`src/rtl/exram_pkg.sv`:
```
// EXRAM memory map shared by mem_cpu and the port B arbiter.
// Constants and small types only; no ports.
package exram_pkg;

   localparam int EXRAM_ADDR_W = 16;
   localparam int EXRAM_DATA_W = 16;

   localparam logic [15:0] INSTRUCTION_MEM = 16'h0000;
   localparam logic [15:0] DATA_STACK      = 16'hC000;
   localparam logic [15:0] IO_MEM          = 16'hCFFD;
   localparam logic [15:0] SWITCHES_LOC    = 16'hCFFE;
   localparam logic [15:0] LEDS_LOC        = 16'hCFFF;

   localparam int BURST_W = 8;
   typedef logic [BURST_W-1:0] burst_cnt_t;

endpackage

```
`src/rtl/rr_pick.sv`:
```
// Round-robin picker: first set req bit at or after ptr, modulo NREQ.
// Ports: ptr, req in; gnt_oh (one-hot), idx, any out. Combinational.
module rr_pick #(
   parameter int NREQ = 4
) (
   input  logic [$clog2(NREQ)-1:0] ptr,
   input  logic [NREQ-1:0]         req,
   output logic [NREQ-1:0]         gnt_oh,
   output logic [$clog2(NREQ)-1:0] idx,
   output logic                    any
);

   localparam int PW = $clog2(NREQ);
   localparam logic [PW:0] N_W = (PW+1)'(NREQ);

   logic [PW:0] cand;

   // Scan offsets from farthest to nearest so the nearest hit wins.
   always_comb begin
      idx  = '0;
      cand = '0;
      for (int i = NREQ - 1; i >= 0; i--) begin
         cand = {1'b0, ptr} + (PW+1)'(i);
         if (cand >= N_W) cand = cand - N_W;
         if (req[cand[PW-1:0]]) idx = cand[PW-1:0];
      end
      any    = |req;
      gnt_oh = '0;
      for (int k = 0; k < NREQ; k++) begin
         gnt_oh[k] = any && (idx == PW'(k));
      end
   end

endmodule

```
`src/rtl/exram_portb_arbiter.sv`:
```
// Round-robin arbiter driving EXRAM port B for NREQ requesters,
// with lockable bursts (bounded by MAX_BURST) and IO-window write filter.
// Ports: clk, reset (sync, active high); req/lock/we/addr/wdata per
// requester; gnt, rvalid, rdata, wr_blocked back to requesters;
// mem_addr/mem_data/mem_wren to EXRAM port B, mem_q from it.
module exram_portb_arbiter
   import exram_pkg::*;
#(
   parameter int NREQ      = 4,
   parameter int ADDR_W    = EXRAM_ADDR_W,
   parameter int DATA_W    = EXRAM_DATA_W,
   parameter logic [ADDR_W-1:0] IO_MEM = ADDR_W'(exram_pkg::IO_MEM),
   parameter int MAX_BURST = 8
) (
   input  logic                     clk,
   input  logic                     reset,
   input  logic [NREQ-1:0]          req,
   input  logic [NREQ-1:0]          lock,
   input  logic [NREQ-1:0]          we,
   input  logic [NREQ*ADDR_W-1:0]   addr,
   input  logic [NREQ*DATA_W-1:0]   wdata,
   output logic [NREQ-1:0]          gnt,
   output logic [NREQ-1:0]          rvalid,
   output logic [DATA_W-1:0]        rdata,
   output logic                     wr_blocked,
   output logic [ADDR_W-1:0]        mem_addr,
   output logic [DATA_W-1:0]        mem_data,
   output logic                     mem_wren,
   input  logic [DATA_W-1:0]        mem_q
);

   localparam int PW = $clog2(NREQ);
   localparam logic [PW-1:0] LAST = PW'(NREQ - 1);
   localparam burst_cnt_t MAX_B = burst_cnt_t'(MAX_BURST);

   logic [PW-1:0]   ptr_q, ptr_d;
   logic [PW-1:0]   owner_q, owner_d;
   logic            owner_valid_q, owner_valid_d;
   burst_cnt_t      burst_cnt_q, burst_cnt_d;
   logic [NREQ-1:0] rvalid_q, rvalid_d;
   logic            wr_blocked_q, wr_blocked_d;

   logic [ADDR_W-1:0] addr_a  [NREQ];
   logic [DATA_W-1:0] wdata_a [NREQ];

   logic [NREQ-1:0] rr_oh, owner_oh;
   logic [PW-1:0]   rr_idx, winner;
   logic            rr_any, hold, gnt_any;
   logic            win_we, win_io;
   logic [ADDR_W-1:0] win_addr;

   rr_pick #(.NREQ(NREQ)) u_pick (
      .ptr    (ptr_q),
      .req    (req),
      .gnt_oh (rr_oh),
      .idx    (rr_idx),
      .any    (rr_any)
   );

   always_comb begin
      for (int i = 0; i < NREQ; i++) begin
         addr_a[i]  = addr[i*ADDR_W +: ADDR_W];
         wdata_a[i] = wdata[i*DATA_W +: DATA_W];
         owner_oh[i] = (owner_q == PW'(i));
      end
   end

   // Arbitration and memory drive.
   always_comb begin
      hold = owner_valid_q & req[owner_q] & lock[owner_q]
           & (burst_cnt_q < MAX_B);
      gnt_any  = rr_any & ~reset;
      winner   = hold ? owner_q : rr_idx;
      win_we   = we[winner];
      win_addr = addr_a[winner];
      win_io   = (win_addr >= IO_MEM);

      gnt      = '0;
      mem_addr = '0;
      mem_data = '0;
      mem_wren = 1'b0;
      if (gnt_any) begin
         gnt      = hold ? owner_oh : rr_oh;
         mem_addr = win_addr;
         mem_data = wdata_a[winner];
         mem_wren = win_we & ~win_io;
      end
   end

   // Next state.
   always_comb begin
      ptr_d         = ptr_q;
      owner_d       = owner_q;
      owner_valid_d = owner_valid_q;
      burst_cnt_d   = burst_cnt_q;
      rvalid_d      = gnt & ~we;
      wr_blocked_d  = gnt_any & win_we & win_io;
      if (gnt_any) begin
         ptr_d         = (winner == LAST) ? '0 : winner + 1'b1;
         owner_d       = winner;
         owner_valid_d = lock[winner];
         if ((winner == owner_q) && owner_valid_q) begin
            // Saturate so a long sole-requester run never re-arms the lock.
            burst_cnt_d = (burst_cnt_q == '1) ? burst_cnt_q
                                              : burst_cnt_q + 8'd1;
         end else begin
            burst_cnt_d = 8'd1;
         end
      end else begin
         owner_valid_d = 1'b0;
      end
   end

   always_ff @(posedge clk) begin
      if (reset) begin
         ptr_q         <= '0;
         owner_q       <= '0;
         owner_valid_q <= 1'b0;
         burst_cnt_q   <= '0;
         rvalid_q      <= '0;
         wr_blocked_q  <= 1'b0;
      end else begin
         ptr_q         <= ptr_d;
         owner_q       <= owner_d;
         owner_valid_q <= owner_valid_d;
         burst_cnt_q   <= burst_cnt_d;
         rvalid_q      <= rvalid_d;
         wr_blocked_q  <= wr_blocked_d;
      end
   end

   // Responses are masked during reset so an access granted just before
   // reset never reports completion.
   assign rvalid     = rvalid_q & {NREQ{~reset}};
   assign wr_blocked = wr_blocked_q & ~reset;
   assign rdata      = mem_q;

endmodule

```
`config.mk`:
```
export PLATFORM = asap7
export DESIGN_NAME = exram_portb_arbiter
export DESIGN_NICKNAME = d
export VERILOG_FILES = /design/src/rtl/exram_pkg.sv /design/src/rtl/rr_pick.sv /design/src/rtl/exram_portb_arbiter.sv
export SDC_FILE = /design/constraint.sdc
export NUM_CORES = 1
export LEC_CHECK = 0
export BUFFER_PORTS_ARGS = -buffer_cell BUFx4_ASAP7_75t_R
export CAP_MARGIN = 20
export CORE_ASPECT_RATIO = 1.2
export CORE_MARGIN = 1
export CORE_UTILIZATION = 48
export CORNER = BC
export CTS_BUF_LIST = BUFx16f_ASAP7_75t_R
export DETAILED_ROUTE_END_ITERATION = 8
export GPL_ROUTABILITY_DRIVEN = 0
export PLACE_DENSITY = 0.9
export REMOVE_ABC_BUFFERS = 1
export SLEW_MARGIN = 20
export SYNTH_ARGS = -nofsm -noshare
export SYNTH_HDL_FRONTEND = slang
export SYNTH_HIERARCHICAL = 1
export SYNTH_MINIMUM_KEEP_SIZE = 0
export SYNTH_SLANG_ARGS = --single-unit
```
`constraint.sdc`:
```
# times in ps, capacitances in fF
create_clock -name clk -period 445 [get_ports clk]
set_input_delay 22.25 -clock clk [delete_from_list [all_inputs] [get_ports clk]]
set_output_delay 22.25 -clock clk [all_outputs]
set_load 1 [all_outputs]
```
==> flow_summary.toml, run 1 <==
[outcome]
status = "finished clean"

[pwr]
p_per_area_mw_per_mm2 = 10100
p_leak_nw = 42.7
p_int_uw = 416
irDropWorstVdd_mv = 3.32
swShare = 0.397
switching_power_uw = 273
comb_power_share = 0.745
clockPowerShare = 0.128
p_seq_frac = 0.127

[drt]
ant_nets = 0
vias = 5225
m2_length_um = 467
dr_wl_m4_um = 246
dr.pass1.iters = 4
route.m3.wl_um = 731
drtIter0Drc = 218
route.detailed.drc = 0
routedWlPerCell_um = 2.24
via_per_inst = 7.55
wl_um = 1550

[grt]
grt_pass1_wl_um = 2350
grt-ovfl-total = 0
grt_start_max_net_pins = 34
grt.total_usage = 0.119
grt_pass1_vias = 5001

[timing]
relSlewSlack = 0.626
min_period_ps = 432
setup_violations = 0
finalCritPeriodShare = 0.971
hold_ws_ps = 15.8
worst_pin_slew_ps = 120
finalHoldViolations = 0
setup-tns-final_ps = 0
setup_ws_ps = 12.8
slew_viol_final = 0
max_freq_mhz = 2310
clock_skew_ps = 1.67
rsz0062_at_grt = "false"

[synthesis]
ys.flop_type = "DFFHQNx1"
synth_comb_area_leader = "compound AO/OA/AOI/OAI gates"
ys_types = 38
synth_area_leaders = "DFFHQNx1 10%, AO21x1 10%, AND3x1 9.4%"
synth_top_cell_area_share = 0.104
synth.avg_cell_area_sq_um = 0.106
async_flop_share = 0
synth_xor_area_frac = 0.00958
yosysSeqAreaShare = 0.104
yosysWarningCount = 33
synthSimpleGateAreaFrac = 0.278
synthAdderAreaFrac = 0
syn-instance-count = 473
syn_area_sq_um = 50.2
yosys-top-cells-count = "59 x AO21x1, 54 x AND3x1, 53 x INVx1, 50 x BUFx2, 36 x OA211x2"
synth.most_common_cell = "AO21x1"
synth_compound_area_frac = 0.457
synth_area_leader_cell = "DFFHQNx1"
ys_ff_latch = 18

[worst_hold_path]
min_from = "reset"
hold_path_class = "input port to flop"
min_to = "burst_cnt_q[1]"
hold_depth = 2

[layout]
n_fill_cell = 549
drive_gt1_frac = 0.477
fin_nets = 769
n_antenna_cell = 0
regArea_sq_um = 5.25
multi_input_area_sq_um = 37.5
area_growth_pct = 36.4
final_cells = 692

[worst_setup_path]
reg2reg_to = "wr_blocked_q"
r2r_cells = 13
reg2reg_slack_ps = 85
critPathKind = "flop to output pin"
worstReg2RegStart = "ptr_q[0]"
worst_ep_arrival_time_ps = 410
critPathLaunchType = "flop"
cp-end-kind = "output pin"
cp_max_fo = 29
cp.required_ps = 423

[clock_network]
cts_buffers = 3
cts.htree.levels = 1
cts.hold.buffers_added = 0
clock_latency_ps = 28
cts.clk_slew.worst_paths_ps = 8
cts_tree = "done"
cts_sinks = 18
clockBufferDepth = 2
cts_root_buf = "BUFx16f"

[floorplanning]
die_h_um = 13.2
fp-row-count = 41
core_area_sq_um = 103
dieArea_sq_um = 150
io-pin-count = 216
start_util = 0.489
die_x_um = 11.3

[place]
place_ws_ps = 29.9
dp.cells = 688
post-dp-hpwl_um = 1250
io_buffers = 183

[flow_run]
cap_violations = 0
[placed cells by master (no fill, tap or decap), types with 8 or more instances in the layout]
cell type	count
BUFx4	183
AO21x1	59
AND3x1	54
INVx1	53
OA211x2	36
AO221x1	30
NAND2x1	22
NOR2x1	20
AND2x2	18
DFFHQNx1	18
OR3x1	11
OA21x2	11
AO32x1	9
OAI21x1	8
BUFx3	8
[cell families after synthesis]
kind of cell | count (synthesis)
AOI/OAI and AO/OA | 186
DFF | 18
xor gates and xnor gates | 3
buffers and inverters | 118
and+or+nand+nor | 148
[routing by layer]
metal / GRT usage / share of wire / vias up
M7: 0 / 0 / -
M6: 0.00783 / 0.0064 / 2
M5: 0.0390 / 0.062 / 14
M4: 0.0474 / 0.16 / 112
M3: 0.243 / 0.47 / 430
M2: 0.248 / 0.30 / 2669
M1: - / - / 1998
[per-stage QoR]
stage               cell area (sq um)   util  power, mW
global placement                 67.5  0.656      0.591
global route                     68.5  0.667      0.710
floorplan                        45.3      -      0.448
CTS                              68.5  0.667      0.686
finish                           68.5  0.667      0.689
detailed placement               67.5  0.656      0.598
[flip-flops by register name, indices dropped and copies added (netlist names)]
register	cells
ptr_q	2
rvalid_q	4
owner_valid_q	1
burst_cnt_q	8
wr_blocked_q	1
owner_q	2
[critical path, stage by stage (launching register included)]
cell and delay, ps:
DFFHQNx1 37, INVx1 27, INVx4 12, OR3x1 21, OA211x2 28, AOI21x1 22
INVx1 11, AO31x2 43, BUFx6f 34, AO21x1 21, AO32x1 26, AO211x2 22
OR4x1 25, OA211x2 26, BUFx4 19
[cell type report]
type / instances / share of cell area
tap: 82 / 0.0349
timing repair buffer: 194 / 0.289
sequential: 18 / 0.0766
multi-input combinational: 337 / 0.546
inverter: 57 / 0.0381
clock buffer: 3 / 0.0140
clock inverter: 1 / 0.000851
[how the worst max path moves through the flow]
| stage | start | end | slack, ps |
|---|---|---|---|
| final | ptr_q[0] | mem_wren | 13 |
| after global routing | ptr_q[0] | mem_wren | 1 |
| after CTS | ptr_q[0] | mem_wren | 19 |
| after detailed placement | ptr_q[0] | mem_wren | 30 |
| after global placement | ptr_q[0] | mem_wren | 41 |
| after floorplan | ptr_q[0] | mem_wren | -82 |
[power groups by stage]
| stage | clock, mW | combinational, mW | sequential [mW] |
|---|---|---|---|
| 2_1_floorplan | 0 | 0.360 | 0.0876 |
| 3_3_place_gp | 0 | 0.503 | 0.0885 |
| 3_5_place_dp | 0 | 0.509 | 0.0890 |
| 4_1_cts | 0.0882 | 0.511 | 0.0876 |
| 5_1_grt | 0.0905 | 0.531 | 0.0881 |
| 6_report | 0.0880 | 0.513 | 0.0876 |
[timing repair]
action / CTS / global route
gates resized for setup: 1 / 0
setup buffers: 0 / 0
setup endpoints to repair: 1 / 0
No activity file was read; power rests on OpenSTA's default activity.
==> run 2, diff against run 1 <==
clock period = 450 ps   (was 445 ps; I/O delays follow)
==> run 2 against run 1 <==
Net effect: wire length decreased by 0.90%; cell count down 0.14%; sequential power shrank 0.6%; sequential cell count unchanged; utilization barely moved; count of clock-buffer cells in the layout stayed put; combinational power down 1%; register-to-register slack lost 3 ps; via count fell by 0.65%; sequential share of layout area about the same; largest cell class unchanged; clock skew hardly changed.
==> flow_summary.toml, run 2 (same netlist as run 1, synthesis figures left out) <==
[outcome]
status = "finished clean"

[clock_network]
cts_buffers = 3
cts_sinks = 18
clock_latency_ps = 29
cts.htree.levels = 1
cts_setup_buffers = 0
clockBufferDepth = 2
cts_root_buf = "BUFx16f"
cts_tree = "done"
cts.clk_slew.worst_paths_ps = 8

[timing]
max_freq_mhz = 2340
min_period_ps = 428
setup-tns-final_ps = 0
rsz0062_at_grt = "false"
clock_skew_ps = 1.67
setup_ws_ps = 21.7
setup_violations = 0
relSlewSlack = 0.623
slew_viol_final = 0
finalHoldViolations = 0
finalCritPeriodShare = 0.952
worst_pin_slew_ps = 121

[grt]
grt_start_max_net_pins = 34
grt.total_usage = 0.118
grt_pass1_wl_um = 2340
grt-ovfl-total = 0
grt_pass1_vias = 4950

[drt]
via_per_inst = 7.51
drtIter0Drc = 166
dr.pass1.iters = 4
ant_nets = 0
wl_um = 1540
route.detailed.drc = 0
vias = 5191
routedWlPerCell_um = 2.23

[floorplanning]
core_area_sq_um = 103
io-pin-count = 216
die_h_um = 13.2
dieArea_sq_um = 150
start_util = 0.489
die_x_um = 11.3
fp-row-count = 41

[worst_hold_path]
hold_path_class = "input port to flop"
hold_depth = 2
min_from = "reset"
min_to = "ptr_q[0]"

[layout]
drive_gt1_frac = 0.476
n_antenna_cell = 0
largest_reg_flops = 8
final_cells = 691
fin_area_sq_um = 68.5
regMostFlops = "burst_cnt_q"
area_growth_pct = 36.4
fin_util = 0.666
layout_commonest_cell = "BUFx4"
fin_nets = 768
mostFrequentLayoutCells = "183 x BUFx4, 59 x AO21x1, 54 x AND3x1"
largest_registers = "burst_cnt_q (8), rvalid_q (4)"

[worst_setup_path]
critPathLaunchType = "flop"
cp-startpoint = "ptr_q[0]"
worst_ep_arrival_time_ps = 406
slowest_delay_ps = 40
worstReg2RegStart = "ptr_q[0]"
critPathKind = "flop to output pin"
slowest_stage = "AO31x2"
worstPathCellList = "INVx1 -> INVx4 -> OR3x1 -> OA211x2 -> AOI21x1 -> INVx1 -> AO31x2 -> BUFx6f -> AO21x1 -> AO32x1 -> AO211x2 -> OR4x1 -> OA211x2 -> BUFx4"
path_delay_family = "compound AO/OA/AOI/OAI gates"
reg2reg_slack_ps = 82
r2r_cells = 13
reg2reg_to = "wr_blocked_q"
crit_buf_inv = 5
cp-end-kind = "output pin"
cp_max_fo = 33
cp.required_ps = 428

[pwr]
irDropWorstVdd_mv = 3.49
p_per_area_mw_per_mm2 = 9950
p_leak_nw = 42.7

[place]
place_ws_ps = 40.8
dp.cells = 687
io_buffers = 183
post-dp-hpwl_um = 1230
placedInstanceArea_sq_um = 67.4

[flow_run]
cap_violations = 0
-- run 2: cell count changes in the layout (fill, tap and decap cells not counted) --
cell	before	now
BUFx6f	3	4
BUFx3	8	6
-- run 2: metal layers --
metal	global-route usage	part of all wire	routed length [um]
M5	0.0436	0.065	100
M3	0.232	0.45	700
M4	0.0554	0.18	281
M7	0	0	0
M2	0.243	0.29	446
M6	0.00783	0.0065	10
-- run 2: through the flow --
step                      hold WS (ps)  power [mW]
after floorplan                   18.8       0.443
after global placement            40.5       0.585
after detailed placement          41.2       0.591
after CTS                         15.1       0.679
after global routing              15.3       0.703
final                             15.5       0.682
-- run 2: where the power goes --
| group | switching [mW] | leakage (nW) | internal (mW) | total, mW |
|---|---|---|---|---|
| Sequential | 0.0121 | 2.92 | 0.0750 | 0.0871 |
| Clock | 0.0259 | 1.01 | 0.0615 | 0.0875 |
| Combinational | 0.233 | 38.7 | 0.274 | 0.507 |
| Total | 0.271 | 42.7 | 0.411 | 0.682 |
-- run 2: layout make-up --
type | instances | area (sq um)
timing repair buffer | 193 | 19.8
tap | 82 | 2.39
fill | 530 | 34.3
multi-input combinational | 337 | 37.5
clock buffer | 3 | 0.962
inverter | 57 | 2.61
clock inverter | 1 | 0.0583
sequential | 18 | 5.25
-- run 2: worst max-delay path by stage --
stage                          end  slack (ps)  cells past startpoint
final                     mem_wren          22                     14
after global placement    mem_wren          50                     13
after CTS                 mem_wren           9                     13
after detailed placement  mem_wren          41                     13
after floorplan           mem_wren         -77                     12
after global routing      mem_wren          11                     14
-- run 2: what timing repair did --
action,CTS,global route
resized for setup,0,1
hold buffers,0,0
setup endpoints to repair,0,1
==> run 3, diff against run 2 <==
RECOVER_POWER = 50   (was not set)
==> run 3 against run 2 <==
Net effect: critical path depth did not move; clock power hardly changed; worst hold slack about the same; via count hardly changed; combinational power about the same; worst setup slack worse by 0.29 ps; global-route usage is the same; die area unchanged; wire length is essentially flat; count of clock-buffer cells in the layout is the same; maximum frequency hardly changed; critical endpoint unchanged.
==> flow_summary.toml, run 3 (same netlist as run 1, synthesis figures left out) <==
[layout]
regArea_sq_um = 5.25
final_cells = 691
layout_commonest_cell = "BUFx4"
n_fill_cell = 532
n_antenna_cell = 0
fin_area_sq_um = 68.5
fin_nets = 768
mostFrequentLayoutCells = "183 x BUFx4, 59 x AO21x1, 54 x INVx1, 54 x AND3x1, 36 x OA211x2"
area_growth_pct = 36.3
multi_input_area_sq_um = 37.5
regMostFlops = "burst_cnt_q"
largest_reg_flops = 8
largest_registers = "burst_cnt_q (8), rvalid_q (4)"
drive_gt1_frac = 0.475

[timing]
setup-tns-final_ps = 0
finalCritPeriodShare = 0.952
clock_skew_ps = 1.65
rsz0062_at_grt = "false"
min_period_ps = 429
slew_viol_final = 0
relSlewSlack = 0.623
max_freq_mhz = 2330
setup_violations = 0
finalHoldViolations = 0
worst_pin_slew_ps = 120

[grt]
grt_pass1_wl_um = 2340
grt.total_usage = 0.118
grt_pass1_vias = 4950
grt_start_max_net_pins = 34
grt-ovfl-total = 0

[pwr]
swShare = 0.397
p_int_uw = 410
p_per_area_mw_per_mm2 = 9940
clockPowerShare = 0.128
p_seq_frac = 0.127
p_leak_nw = 42.6
irDropWorstVdd_mv = 3.48
finalPower_uw = 681
switching_power_uw = 270
comb_power_share = 0.744

[outcome]
status = "finished clean"

[worst_setup_path]
cp_max_fo = 33
worstPathCellList = "INVx1 -> INVx4 -> OR3x1 -> OA211x2 -> AOI21x1 -> INVx1 -> AO31x2 -> BUFx6f -> AO21x1 -> AO32x1 -> AO211x2 -> OR4x1 -> OA211x2 -> BUFx4"
r2r_cells = 13
reg2reg_to = "wr_blocked_q"
cp-end-kind = "output pin"
critPathLaunchType = "flop"
worst_ep_arrival_time_ps = 406
slowest_delay_ps = 40
worstReg2RegStart = "ptr_q[0]"
slowest_stage = "AO31x2"
cp.required_ps = 428
reg2reg_slack_ps = 83
critPathKind = "flop to output pin"

[floorplanning]
die_x_um = 11.3
dieArea_sq_um = 150
start_util = 0.489
io-pin-count = 216
core_area_sq_um = 103
fp-row-count = 41
die_h_um = 13.2

[clock_network]
cts_tree = "done"
cts.hold.buffers_added = 0
cts.clk_slew.worst_paths_ps = 8
cts.htree.levels = 1
ctsResizeCount = 0
cts_root_buf = "BUFx16f"
cts_buffers = 3
clockBufferDepth = 2
cts_sinks = 18
clock_latency_ps = 29
cts_setup_buffers = 0

[worst_hold_path]
hold_depth = 2
min_from = "reset"
min_to = "ptr_q[0]"
hold_path_class = "input port to flop"

[drt]
ant_nets = 0
drtIter0Drc = 166
dr.pass1.iters = 4
routedWlPerCell_um = 2.23
vias = 5188
route.m3.wl_um = 699
m2_length_um = 448
via_per_inst = 7.51
dr_wl_m4_um = 280
route.detailed.drc = 0
wl_um = 1540

[place]
io_buffers = 183
post-dp-hpwl_um = 1230
dp.cells = 687
placedInstanceArea_sq_um = 67.4

[flow_run]
cap_violations = 0
## run 3: through the flow
step | hold slack (ps) | util | setup WS, ps
global placement | 40.5 | 0.656 | 49.9
CTS | 15.1 | 0.666 | 9.08
floorplan | 18.8 | - | -76.8
detailed placement | 41.2 | 0.656 | 40.8
finish | 15.6 | 0.666 | 21.4
global route | 15.3 | 0.666 | 10.8
## run 3: how the worst max path moves through the flow
stage | startpoint | endpoint | slack (ps) | cells after the start
floorplan | ptr_q[0] | mem_wren | -77 | 12
global placement | ptr_q[0] | mem_wren | 50 | 13
detailed placement | ptr_q[0] | mem_wren | 41 | 13
CTS | ptr_q[0] | mem_wren | 9 | 13
global route | ptr_q[0] | mem_wren | 11 | 14
finish | ptr_q[0] | mem_wren | 21 | 14
## run 3: layout make-up
type,instances,share of cell area
Clock inverter,1,0.000852
Clock buffer,3,0.0141
Inverter,57,0.0377
Multi-Input combinational cell,337,0.547
Sequential cell,18,0.0767
Tap cell,82,0.0349
Timing Repair Buffer,193,0.289
## run 3: critical path: cells and delay by family, from the launching register on
family / cells / cell delay (ps)
flip-flops: 1 / 37
AND/OR/NAND/NOR: 2 / 46
AO/OA/AOI/OAI: 7 / 182
buffers and inverters: 5 / 103
## run 3: power by group through the flow
stage	logic (mW)	clock network, mW	registers (mW)
after detailed placement	0.503	0	0.0879
after floorplan	0.356	0	0.0867
after global routing	0.525	0.0895	0.0871
after CTS	0.504	0.0873	0.0869
final	0.507	0.0874	0.0868
after global placement	0.497	0	0.0875
## run 3: metal layers
metal  up-vias  GRT usage  part of all wire
M6           2    0.00783            0.0065
M7           -          0                 0
M4         113     0.0554              0.18
M3         462      0.232              0.45
M1        1996          -                 -
M2        2601      0.243              0.29
M5          14     0.0436             0.065
